## config.mk

```make
export PLATFORM = asap7
export DESIGN_NAME = uart_result_tx_flat
export DESIGN_NICKNAME = d
export VERILOG_FILES = /design/src/rtl/uart_result_tx_if.sv /design/src/rtl/uart_result_tx.sv /design/src/flat_wrapper.sv
export SDC_FILE = /design/constraint.sdc
export NUM_CORES = 1
export LEC_CHECK = 0
export BUFFER_PORTS_ARGS = -buffer_cell BUFx2_ASAP7_75t_R
export CORE_ASPECT_RATIO = 0.75
export CORE_MARGIN = 1.2
export CORE_UTILIZATION = 40
export CORNER = TC
export CTS_BUF_LIST = BUFx16f_ASAP7_75t_R
export CTS_CLUSTER_SIZE = 8
export DETAILED_ROUTE_END_ITERATION = 6
export GPL_TIMING_DRIVEN = 0
export PLACE_DENSITY_LB_ADDON = 0.15
export SLEW_MARGIN = 20
export SYNTH_ARGS = -nofsm -noshare
export SYNTH_HDL_FRONTEND = slang
export SYNTH_SLANG_ARGS = --single-unit
```

## constraint.sdc

```tcl
# times in ps, capacitances in fF
create_clock -name clk -period 315 [get_ports clk]
set_input_delay 15.75 -clock clk [delete_from_list [all_inputs] [get_ports clk]]
set_output_delay 15.75 -clock clk [all_outputs]
set_load 1 [all_outputs]
```

## src/rtl/uart_result_tx_if.sv

```systemverilog
// uart_result_tx_if: result handshake into the UART reporter plus its status/line outputs.
// master drives result_valid/result/op; slave (the reporter) drives o_Tx_Serial/busy/frame_done/overrun.
interface uart_result_tx_if;
    logic       result_valid;
    logic [1:0] result;
    logic [1:0] op;
    logic       o_Tx_Serial;
    logic       busy;
    logic       frame_done;
    logic       overrun;

    modport master (
        output result_valid, result, op,
        input  o_Tx_Serial, busy, frame_done, overrun
    );

    modport slave (
        input  result_valid, result, op,
        output o_Tx_Serial, busy, frame_done, overrun
    );
endinterface

```

## src/rtl/uart_result_tx.sv

```systemverilog
// uart_result_tx: sends the 4-byte ASCII frame "R", '0'+op, '0'+result, LF as 8N1 UART.
// Ports: clk, reset (sync, active-high), bus (slave): result_valid/result/op in; line/busy/frame_done/overrun out.
module uart_result_tx #(
    parameter int CLKS_PER_BIT = 434
) (
    input  logic      clk,
    input  logic      reset,
    uart_result_tx_if.slave bus
);

    localparam int CW = (CLKS_PER_BIT > 1) ? $clog2(CLKS_PER_BIT) : 1;
    localparam logic [CW-1:0] LAST = CW'(CLKS_PER_BIT - 1);

    typedef enum logic [1:0] {IDLE, START, DATA, STOP} state_t;

    state_t      state, state_n;
    logic [CW-1:0] cnt, cnt_n;
    logic [2:0]  bit_idx, bit_idx_n;
    logic [1:0]  byte_idx, byte_idx_n;
    logic [1:0]  lat_op, lat_op_n;
    logic [1:0]  lat_res, lat_res_n;
    logic [1:0]  pend_op, pend_op_n;
    logic [1:0]  pend_res, pend_res_n;
    logic        pend_full, pend_full_n;
    logic        tx, tx_n;
    logic        busy_q, busy_n;
    logic        done_q, done_n;
    logic        ovr_q, ovr_n;
    logic [7:0]  cur_byte;

    always_comb begin
        unique case (byte_idx)
            2'd0:    cur_byte = 8'h52;
            2'd1:    cur_byte = {6'b001100, lat_op};
            2'd2:    cur_byte = {6'b001100, lat_res};
            default: cur_byte = 8'h0A;
        endcase
    end

    // Line level is computed for the next state so the output stays registered.
    always_comb begin
        state_n     = state;
        cnt_n       = cnt;
        bit_idx_n   = bit_idx;
        byte_idx_n  = byte_idx;
        lat_op_n    = lat_op;
        lat_res_n   = lat_res;
        pend_op_n   = pend_op;
        pend_res_n  = pend_res;
        pend_full_n = pend_full;
        tx_n        = tx;
        done_n      = 1'b0;
        ovr_n       = 1'b0;

        case (state)
            IDLE: begin
                if (pend_full || bus.result_valid) begin
                    state_n    = START;
                    cnt_n      = '0;
                    bit_idx_n  = '0;
                    byte_idx_n = '0;
                    tx_n       = 1'b0;
                end
                if (pend_full) begin
                    lat_op_n    = pend_op;
                    lat_res_n   = pend_res;
                    pend_full_n = 1'b0;
                    // Pending launches; a simultaneous pulse refills it without overrun.
                    if (bus.result_valid) begin
                        pend_op_n   = bus.op;
                        pend_res_n  = bus.result;
                        pend_full_n = 1'b1;
                    end
                end else if (bus.result_valid) begin
                    lat_op_n  = bus.op;
                    lat_res_n = bus.result;
                end
            end
            START: begin
                if (cnt == LAST) begin
                    state_n   = DATA;
                    cnt_n     = '0;
                    bit_idx_n = '0;
                    tx_n      = cur_byte[0];
                end else begin
                    cnt_n = cnt + CW'(1);
                end
            end
            DATA: begin
                if (cnt == LAST) begin
                    cnt_n = '0;
                    if (bit_idx == 3'd7) begin
                        state_n = STOP;
                        tx_n    = 1'b1;
                    end else begin
                        bit_idx_n = bit_idx + 3'd1;
                        tx_n      = cur_byte[bit_idx + 3'd1];
                    end
                end else begin
                    cnt_n = cnt + CW'(1);
                end
            end
            default: begin
                if (cnt == LAST) begin
                    cnt_n = '0;
                    if (byte_idx == 2'd3) begin
                        state_n = IDLE;
                        done_n  = 1'b1;
                        tx_n    = 1'b1;
                    end else begin
                        byte_idx_n = byte_idx + 2'd1;
                        state_n    = START;
                        tx_n       = 1'b0;
                    end
                end else begin
                    cnt_n = cnt + CW'(1);
                end
            end
        endcase

        if (state != IDLE && bus.result_valid) begin
            pend_op_n   = bus.op;
            pend_res_n  = bus.result;
            pend_full_n = 1'b1;
            ovr_n       = pend_full;
        end

        busy_n = (state_n != IDLE) || pend_full_n;
    end

    always_ff @(posedge clk) begin
        if (reset) begin
            state     <= IDLE;
            cnt       <= '0;
            bit_idx   <= '0;
            byte_idx  <= '0;
            lat_op    <= '0;
            lat_res   <= '0;
            pend_op   <= '0;
            pend_res  <= '0;
            pend_full <= 1'b0;
            tx        <= 1'b1;
            busy_q    <= 1'b0;
            done_q    <= 1'b0;
            ovr_q     <= 1'b0;
        end else begin
            state     <= state_n;
            cnt       <= cnt_n;
            bit_idx   <= bit_idx_n;
            byte_idx  <= byte_idx_n;
            lat_op    <= lat_op_n;
            lat_res   <= lat_res_n;
            pend_op   <= pend_op_n;
            pend_res  <= pend_res_n;
            pend_full <= pend_full_n;
            tx        <= tx_n;
            busy_q    <= busy_n;
            done_q    <= done_n;
            ovr_q     <= ovr_n;
        end
    end

    assign bus.o_Tx_Serial = tx;
    assign bus.busy        = busy_q;
    assign bus.frame_done  = done_q;
    assign bus.overrun     = ovr_q;

endmodule
```

## src/flat_wrapper.sv

```systemverilog
// flat-port wrapper written by rule: the top's interface ports become plain ports
module uart_result_tx_flat 
#(
    parameter int CLKS_PER_BIT = 434
)
  (clk, reset, bus_result_valid, bus_result, bus_op, bus_o_Tx_Serial, bus_busy, bus_frame_done, bus_overrun);
  uart_result_tx_if bus_i ();
  input  logic clk;
  input  logic reset;
  input wire logic [$bits(bus_i.result_valid)-1:0] bus_result_valid;
  input wire logic [$bits(bus_i.result)-1:0] bus_result;
  input wire logic [$bits(bus_i.op)-1:0] bus_op;
  output wire logic [$bits(bus_i.o_Tx_Serial)-1:0] bus_o_Tx_Serial;
  output wire logic [$bits(bus_i.busy)-1:0] bus_busy;
  output wire logic [$bits(bus_i.frame_done)-1:0] bus_frame_done;
  output wire logic [$bits(bus_i.overrun)-1:0] bus_overrun;
  assign bus_i.result_valid = bus_result_valid;
  assign bus_i.result = bus_result;
  assign bus_i.op = bus_op;
  assign bus_o_Tx_Serial = bus_i.o_Tx_Serial;
  assign bus_busy = bus_i.busy;
  assign bus_frame_done = bus_i.frame_done;
  assign bus_overrun = bus_i.overrun;
  uart_result_tx #(.CLKS_PER_BIT(CLKS_PER_BIT)) u_core (.clk(clk), .reset(reset), .bus(bus_i));
endmodule
```

==> results.cfg, run 1 <==
[outcome]
status = completed

[placed_design]
place_congestion = 0.5259
pre_cts_ws_ps = 42.86
dpl_cell_area_um2 = 26.43
dp_hpwl_um = 328.9
dp_cells = 253
port_buffers = 9

[grt]
grt_use_total = 0.05441
gr-total-overflow = 0
grt_pass1_vias = 1642
grt_max_degree = 11
grt_pass1_wl_um = 749

[floorplan]
die_area_um2 = 104.6
ios = 11
fp.coreArea_um2 = 58.09
initial_core_util = 0.4197
die_w_um = 11.41
die_h_um = 9.161
rows = 24

[setup_path]
end_kind = register
cp_max_fo = 10
critPathLaunchType = register
r2r_cells = 6
reg2reg_to = u_core.bit_idx[2]
regToRegSetupSlack_ps = 40
arrival_ps = 297
critPathLaunch = u_core.cnt[1]
crit_required_ps = 337
regToRegStartpoint = u_core.cnt[1]
path_class = reg2reg

[synth]
synth_cell_types = 32
syn_inst = 196
syn_nets = 203
yosysWarnings = 1
postSynthAreaPerCell_um2 = 0.1244
synth-seq-cells = 29
yosysSeqAreaShare = 0.3469
syn-cell-area_um2 = 24.38

[drt]
highest_layer = M5
ant_nets = 0
m4_length_um = 27
vias = 1772
dr_wl_m3_um = 196
via_per_inst = 6.789
drt_iter0_drc = 58
wl_m2_um = 210
drc = 0
wire_per_inst_um = 1.701
first_pass_iters = 2
routed_wl_um = 444

[worst_hold_path]
worstHoldStart = reset
min_path_type = in2reg
hold_end = u_core.cnt[1]
hold_depth = 2

[cts]
cts.sinks = 29
cts_hold_buffers = 0
clock_latency_ps = 39
cts_tree = built
post_cts_resized = 0
numCtsBuffers = 5
clk_pin_slew_ps = 9
htree_levels = 2
cts_setup_buffers = 0
clockRootBuffer = BUFx16f
cts_buffer_depth = 2

[power]
p_clk_frac = 0.514
p_int_mw = 0.2430
power_frac_seq = 0.380
p_sw_mw = 0.07201
power_density_nw_per_um2 = 11170
p_sw_frac = 0.2286
power_frac_comb = 0.106
irDropWorstVdd_uv = 3311
power.leakage_nw = 25.55

[timing]
layout_setup_ws_ps = 40.23
period_share = 0.8723
relSlewSlack = 0.8167
worstMarginPinSlew_ps = 58.67
fmax_mhz = 3639
final_hold_viol_count = 0
setup_tns_ps = 0
finalSetupViolCount = 0
worst_clock_skew_ps = 2.305
maxSlewViolCount = 0
grt_setup_unrepaired = false
period_minus_slack_ps = 274.8

[run]
cap_violations = 0

[finish]
syn_to_final_growth_pct = 15.73
n_antenna_cell = 0
fin_nets = 219
design_area_um2 = 28.21
stdcell_count = 261
fill_cells = 311
drive_gt1_frac = 0.3333
[area by class of cell]
cell class / count / area [um2] / share of cell area
Sequential cell: 29 / 8.456 / 0.2997
Multi-Input combinational cell: 132 / 13.76 / 0.4879
Clock inverter: 3 / 0.1750 / 0.006202
Clock buffer: 5 / 1.604 / 0.05685
Buffer: 14 / 1.210 / 0.04289
Tap cell: 48 / 1.400 / 0.04961
Inverter: 21 / 0.9477 / 0.03359
Timing Repair Buffer: 9 / 0.6561 / 0.02326
[kinds of logic after synthesis]
group | count (synthesis) | synth area share
and+or+nand+nor | 77 | 0.3032
xor gates and xnor gates | 1 | 0.006579
AOI/OAI and AO/OA | 52 | 0.2440
buffers and inverters | 35 | 0.08852
DFF | 29 | 0.3469
adders and majority gates | 2 | 0.01077
[critical path: stages (launching register included)]
cell and delay [ps]:
DFFHQNx1 70, AND3x1 35, AND5x2 46, BUFx6f 24
OAI21x1 21, OR4x1 44, AOI221x1 16
[worst max-delay path by stage]
| stage | to | slack (ps) | cells after the start |
|---|---|---|---|
| CTS | u_core.bit_idx[2] | 41 | 6 |
| global route | u_core.bit_idx[2] | 31 | 6 |
| global placement | u_core.bit_idx[2] | 43 | 6 |
| finish | u_core.bit_idx[2] | 40 | 6 |
| floorplan | u_core.bit_idx[2] | 57 | 6 |
| detailed placement | u_core.bit_idx[2] | 43 | 6 |
[synthesized netlist by cell type]
cell,n,area share
BUFx6f,2,0.012
OR2x2,6,0.022
BUFx2,9,0.027
AND5x2,1,0.012
AOI21x1,6,0.029
OA21x2,8,0.033
AO31x2,1,0.0096
OA22x2,1,0.0060
AND2x4,1,0.0060
NOR2x1,11,0.039
NAND3x1,1,0.0066
AND5x1,2,0.0096
BUFx3,3,0.011
OR4x2,1,0.0048
OA211x2,13,0.062
MAJx2,2,0.011
AOI221x1,1,0.0084
DFFHQNx1,29,0.35
INVx1,19,0.034
AND4x1,4,0.017
XNOR2x2,1,0.0066
OR5x1,5,0.024
NAND2x1,17,0.061
INVx2,2,0.0048
AOI211x1,3,0.022
OR4x1,2,0.0084
AO21x1,14,0.050
AND3x1,12,0.043
AND2x2,4,0.014
OAI21x1,4,0.019
OR3x1,10,0.036
AO32x1,1,0.0048
[layer usage]
metal / up-vias / track usage
M6: 0 / 0
M4: 12 / 0.02060
M3: 50 / 0.09457
M5: 0 / 0.01639
M2: 989 / 0.1332
M7: - / 0
M1: 721 / -
[flip-flops by register name, summed over array words and instances (netlist names)]
name                    cells
u_core.lat_res              2
u_core.bit_idx              3
u_core.pend_res             2
u_core.state                2
u_core.bus.busy             1
u_core.cnt                  9
u_core.byte_idx             2
u_core.bus.overrun          1
u_core.lat_op               2
u_core.bus.frame_done       1
u_core.pend_op              2
u_core.pend_full            1
u_core.bus.o_Tx_Serial      1
[cell usage in the layout (no fill, tap or decap)]
cell | synthesis | routed
AOI211x1 | 3 | 3
BUFx16f | 0 | 5
DFFHQNx1 | 29 | 29
NOR2x1 | 11 | 11
BUFx6f | 2 | 2
OA22x2 | 1 | 1
OR4x1 | 2 | 2
XNOR2x2 | 1 | 1
AND5x2 | 1 | 1
OAI21x1 | 4 | 4
INVx3 | 0 | 1
AO31x2 | 1 | 1
MAJx2 | 2 | 2
AOI21x1 | 6 | 6
AOI221x1 | 1 | 1
INVx2 | 2 | 3
AND4x1 | 4 | 4
AND2x4 | 1 | 1
OA21x2 | 8 | 8
BUFx2 | 9 | 18
NAND2x1 | 17 | 17
AND3x1 | 12 | 12
AND5x1 | 2 | 2
AND2x2 | 4 | 4
INVx1 | 19 | 20
OR4x2 | 1 | 1
AO32x1 | 1 | 1
BUFx3 | 3 | 3
NAND3x1 | 1 | 1
OR2x2 | 6 | 6
AO21x1 | 14 | 14
OR5x1 | 5 | 5
OA211x2 | 13 | 13
OR3x1 | 10 | 10
[stage by stage]
step / power, mW / utilization / hold slack [ps]
4_1_cts: 0.3166 / 0.4857 / 7.170
3_5_place_dp: 0.1555 / 0.4551 / 49.57
3_3_place_gp: 0.1552 / 0.4551 / 48.45
6_report: 0.3151 / 0.4857 / 6.238
2_1_floorplan: 0.1493 / - / 35.15
5_1_grt: 0.3224 / 0.4857 / 8.100
[power groups by stage]
stage,Combinational [mW],Sequential [mW],Clock [mW]
after floorplan,0.0278,0.121,0
after global routing,0.0356,0.120,0.167
after CTS,0.0337,0.120,0.163
after detailed placement,0.0336,0.122,0
final,0.0334,0.120,0.162
after global placement,0.0333,0.122,0
Note: power is estimated with default switching activity, not from simulation.
==> inputs of run 2 (changes only) <==
CTS_BUF_LIST = default   (was BUFx16f_ASAP7_75t_R)
clock period = 342 ps   (was 315 ps; I/O delays follow)
==> run 2 against run 1 <==
Compared with the run above: non-clock buffer count rose by 5; critical path type unchanged; combinational power shrank 5%; clock skew up 3.4 ps; power shrank 37%; via count rose by 0.34%; maximum frequency is 1.6% lower.
==> results.cfg, run 2 (same netlist as run 1, synthesis figures left out) <==
[floorplan]
ios = 11
rows = 24
die_area_um2 = 104.6
die_h_um = 9.161
fp.coreArea_um2 = 58.09
initial_core_util = 0.4197
die_w_um = 11.41

[power]
power_frac_comb = 0.159
p_int_mw = 0.1435
power_frac_seq = 0.541
p_sw_mw = 0.05613
power_density_nw_per_um2 = 7280
irDropWorstVdd_uv = 1491
power.leakage_nw = 23.80
p_sw_frac = 0.2811
finalPower_mw = 0.1996
p_clk_frac = 0.299

[finish]
final_cell_mix = BUFx2, DFFHQNx1, INVx1
largest_reg_flops = 9
syn_to_final_growth_pct = 12.50
drive_gt1_frac = 0.3532
stdcell_count = 266
n_antenna_cell = 0
fill_cells = 317
top_register = u_core.cnt
reg.largest.list = u_core.cnt: 9 flops, u_core.bit_idx: 3 flops
fin_nets = 224

[cts]
cts_buffer_depth = 2
cts_tree = built
post_cts_resized = 0
htree_levels = 2
clockRootBuffer = BUFx2
clock_latency_ps = 51
clk_pin_slew_ps = 31
cts.sinks = 29
numCtsBuffers = 5

[setup_path]
path_class = reg2reg
regToRegStartpoint = u_core.cnt[1]
crit_required_ps = 378
cp_max_fo = 10
critPathBufInv = 1
arrival_ps = 315
crit_slowest_cell = DFFHQNx1
critPathLaunchType = register
slowest_delay_ps = 76
regToRegSetupSlack_ps = 63
reg2reg_to = u_core.bit_idx[2]
end_kind = register
cp_top_family = simple AND/OR/NAND/NOR gates
r2r_cells = 6
cp_cell_sequence = AND3x1 -> AND5x2 -> BUFx6f -> OAI21x1 -> OR4x1 -> AOI221x1

[worst_hold_path]
min_path_type = in2reg
hold_end = u_core.cnt[1]
worstHoldStart = reset
hold_depth = 3

[timing]
maxSlewViolCount = 0
layout_setup_ws_ps = 62.73
period_share = 0.8166
worstMarginPinSlew_ps = 59.13
grt_setup_unrepaired = false
finalSetupViolCount = 0
period_minus_slack_ps = 279.3
relSlewSlack = 0.8152
setup_tns_ps = 0
fmax_mhz = 3581
whs_ps = 6.302
final_hold_viol_count = 0
worst_clock_skew_ps = 5.663

[drt]
via_per_inst = 6.684
routed_wl_um = 448
ant_nets = 0
m4_length_um = 32
dr_wl_m3_um = 200
vias = 1778
drt_iter0_drc = 58
first_pass_iters = 3
wire_per_inst_um = 1.684
drc = 0
wl_m2_um = 206

[placed_design]
pre_cts_ws_ps = 69.86
dp_cells = 253
port_buffers = 9
dp_hpwl_um = 328.9
place_congestion = 0.5259

[grt]
grt_use_total = 0.05481
gr-total-overflow = 0
grt_max_degree = 11
grt_pass1_vias = 1649
grt_pass1_wl_um = 754

[outcome]
status = completed

[run]
cap_violations = 0
## run 2: cell types whose count changed in the layout (fill, tap and decap cells not counted)
cell | before | now
INVx2 | 3 | 2
BUFx2 | 18 | 29
INVx1 | 20 | 19
BUFx4f | 0 | 1
BUFx16f | 5 | 0
## run 2: tightest hold or removal path: stages
cell and delay (ps):
BUFx2 13, BUFx2 30, AOI21x1 13
## run 2: worst max path at each step
stage / start / endpoint / slack (ps) / cells past startpoint
5_1_grt: u_core.cnt[1] / u_core.bit_idx[2] / 54 / 6
3_3_place_gp: u_core.cnt[1] / u_core.bit_idx[2] / 70 / 6
4_1_cts: u_core.cnt[1] / u_core.bit_idx[2] / 64 / 6
6_report: u_core.cnt[1] / u_core.bit_idx[2] / 63 / 6
3_5_place_dp: u_core.cnt[1] / u_core.bit_idx[2] / 70 / 6
2_1_floorplan: u_core.cnt[1] / u_core.bit_idx[2] / 84 / 6
## run 2: layer usage
metal	up-vias	part of all wire	global-route usage
M1	731	-	-
M2	979	0.46	0.1346
M3	57	0.45	0.09574
M4	11	0.071	0.02172
M5	0	0.018	0.01444
M6	0	0	0
M7	-	0	0
## run 2: final cells by class
cell class / count / area, um2 / area share
Sequential cell: 29 / 8.456 / 0.3083
Clock buffer: 7 / 0.5540 / 0.02020
Tap cell: 48 / 1.400 / 0.05104
Clock inverter: 1 / 0.07290 / 0.002658
Timing Repair Buffer: 14 / 1.021 / 0.03721
Multi-Input combinational cell: 132 / 13.76 / 0.5019
Inverter: 21 / 0.9477 / 0.03456
Buffer: 14 / 1.210 / 0.04413
## run 2: per-stage QoR
step / instance area, um2 / utilization
2_1_floorplan: 24.38 / -
3_3_place_gp: 26.43 / 0.4551
3_5_place_dp: 26.43 / 0.4551
4_1_cts: 27.43 / 0.4721
5_1_grt: 27.43 / 0.4721
6_report: 27.43 / 0.4721
## run 2: repair_timing
action	CTS	global route
setup buffers	0	0
hold buffers	5	0
hold endpoints to repair	11	0
## run 2: power by group through the flow
stage | registers (mW) | logic [mW] | clock network, mW
2_1_floorplan | 0.112 | 0.0256 | 0
3_3_place_gp | 0.112 | 0.0307 | 0
3_5_place_dp | 0.112 | 0.0309 | 0
4_1_cts | 0.108 | 0.0320 | 0.0601
5_1_grt | 0.108 | 0.0338 | 0.0635
6_report | 0.108 | 0.0318 | 0.0598
==> inputs of run 3 (changes only) <==
clock period = 240 ps   (was 342 ps; I/O delays follow)
==> run 3 against run 2 <==
Compared with the run above: the flow now finishes with violations (setup timing); die area stayed put; power is 81% higher; non-clock buffer count is 26 higher; sequential power is 43% higher; first-iteration DRC count is 14% higher; via count is 9.7% higher; global-route usage is 0.17 points higher; flip-flop and latch count stayed put; critical path type unchanged; largest cell class unchanged; highest routed layer unchanged.
==> results.cfg, run 3 (same netlist as run 1, synthesis figures left out) <==
[setup_path]
arrival_ps = 284
regToRegSetupSlack_ps = -7
critPathLaunchType = register
crit_required_ps = 276
end_kind = register
regToRegStartpoint = u_core.cnt[0]
r2r_cells = 7
slowest_delay_ps = 54
crit_slowest_cell = DFFHQNx1
cp_max_fo = 6
cp_cell_sequence = BUFx3 -> NOR2x1 -> AND5x2 -> BUFx6f -> OAI21x1 -> OR4x1 -> AOI221x1
reg2reg_to = u_core.bit_idx[2]
path_class = reg2reg

[grt]
grt_use_total = 0.05656
grt_max_degree = 11
grt_pass1_wl_um = 776
gr-total-overflow = 0
grt_pass1_vias = 1784

[timing]
final_hold_viol_count = 0
fmax_mhz = 4045
worst_clock_skew_ps = 5.600
whs_ps = 4.775
finalSetupViolCount = 5
layout_setup_ws_ps = -7.236
grt_setup_unrepaired = true
maxSlewViolCount = 0
relSlewSlack = 0.8124
period_minus_slack_ps = 247.2
period_share = 1.030
worstMarginPinSlew_ps = 60.04

[placed_design]
dpl_cell_area_um2 = 26.45
place_congestion = 0.5299
port_buffers = 9
dp_hpwl_um = 338.5

[power]
power_density_nw_per_um2 = 11800
irDropWorstVdd_uv = 2887
power.leakage_nw = 29.41

[worst_hold_path]
worstHoldStart = bus_op[0]
min_path_type = in2reg
hold_depth = 3
hold_end = u_core.pend_op[0]

[finish]
design_area_um2 = 30.57
final_cell_mix = BUFx2, DFFHQNx1, BUFx3
n_antenna_cell = 0
reg.largest.list = u_core.cnt: 9 flops, u_core.bit_idx: 3 flops
fill_cells = 307
top_register = u_core.cnt
drive_gt1_frac = 0.4327
fin_nets = 251
syn_to_final_growth_pct = 25.42
largest_reg_flops = 9

[cts]
clock_latency_ps = 52
cts.sinks = 29
clk_pin_slew_ps = 33
clockRootBuffer = BUFx2
cts_buffer_depth = 2
numCtsBuffers = 5
htree_levels = 2
cts_tree = built

[floorplan]
die_h_um = 9.161
initial_core_util = 0.4197
die_area_um2 = 104.6
rows = 24
die_w_um = 11.41
ios = 11
fp.coreArea_um2 = 58.09

[drt]
first_pass_iters = 3
ant_nets = 0
drc = 0
routed_wl_um = 489
vias = 1950
via_per_inst = 6.655
wire_per_inst_um = 1.669
drt_iter0_drc = 66

[outcome]
violations = setup timing
status = finished with violations

[run]
cap_violations = 0
## run 3: critical path, delay by kind of cell (launching register included)
kind	cells	cell delay (ps)
DFF	1	54
buffers and inverters	2	46
and+or+nand+nor	3	98
AOI/OAI and AO/OA	2	32
## run 3: how the worst max path moves through the flow
stage	start	to	slack [ps]	cells after the start
floorplan	u_core.cnt[1]	u_core.bit_idx[2]	-4	6
global placement	u_core.cnt[1]	u_core.bit_idx[2]	-19	6
detailed placement	u_core.cnt[1]	u_core.bit_idx[2]	-21	6
CTS	u_core.cnt[0]	u_core.bit_idx[2]	-6	7
global route	u_core.cnt[0]	u_core.bit_idx[2]	-12	7
finish	u_core.cnt[0]	u_core.bit_idx[2]	-7	7
## run 3: through the flow
step / cells / TNS, ps / total power [mW] / util / setup WS, ps
CTS: 285 / -10.30 / 0.3569 / 0.5126 / -6.092
global placement: 253 / -70.75 / 0.2037 / 0.4553 / -19.11
finish: 293 / -19.76 / 0.3608 / 0.5264 / -7.236
global route: 293 / -63.00 / 0.3690 / 0.5264 / -11.71
floorplan: 196 / -6.157 / 0.1960 / - / -3.525
detailed placement: 253 / -89.63 / 0.2041 / 0.4553 / -20.98
## run 3: timing repair
action                                 CTS  global route
resized for setup                        4             3
hold buffers                             8             0
endpoints found under the hold margin   12             0
setup endpoints to repair               14            13
pin swaps                                4            10
setup buffers                           16             7
gates cloned                             0             1
## run 3: report_power, final
part / total [mW] / switching, mW / internal, mW / leakage [nW]
combinational: 0.0556 / 0.0271 / 0.0284 / 21.3
clock: 0.151 / 0.0542 / 0.0971 / 1.67
sequential: 0.154 / 0.00466 / 0.149 / 6.44
## run 3: routing by layer
metal	routed length, um	vias up	share of wire	GRT usage
M7	0	-	0	0
M6	0	0	0	0
M5	11	0	0.022	0.01874
M4	39	14	0.080	0.02135
M3	224	75	0.46	0.1015
M2	214	1075	0.44	0.1336
M1	-	786	-	-
## run 3: layout make-up
cell class / count / area [um2] / share of cell area
Tap cell: 48 / 1.400 / 0.04578
Timing Repair Buffer: 40 / 3.281 / 0.1073
Clock buffer: 8 / 1.210 / 0.03958
Buffer: 14 / 1.298 / 0.04244
Multi-Input combinational cell: 133 / 13.98 / 0.4573
Sequential cell: 29 / 8.456 / 0.2766
Inverter: 21 / 0.9477 / 0.03100
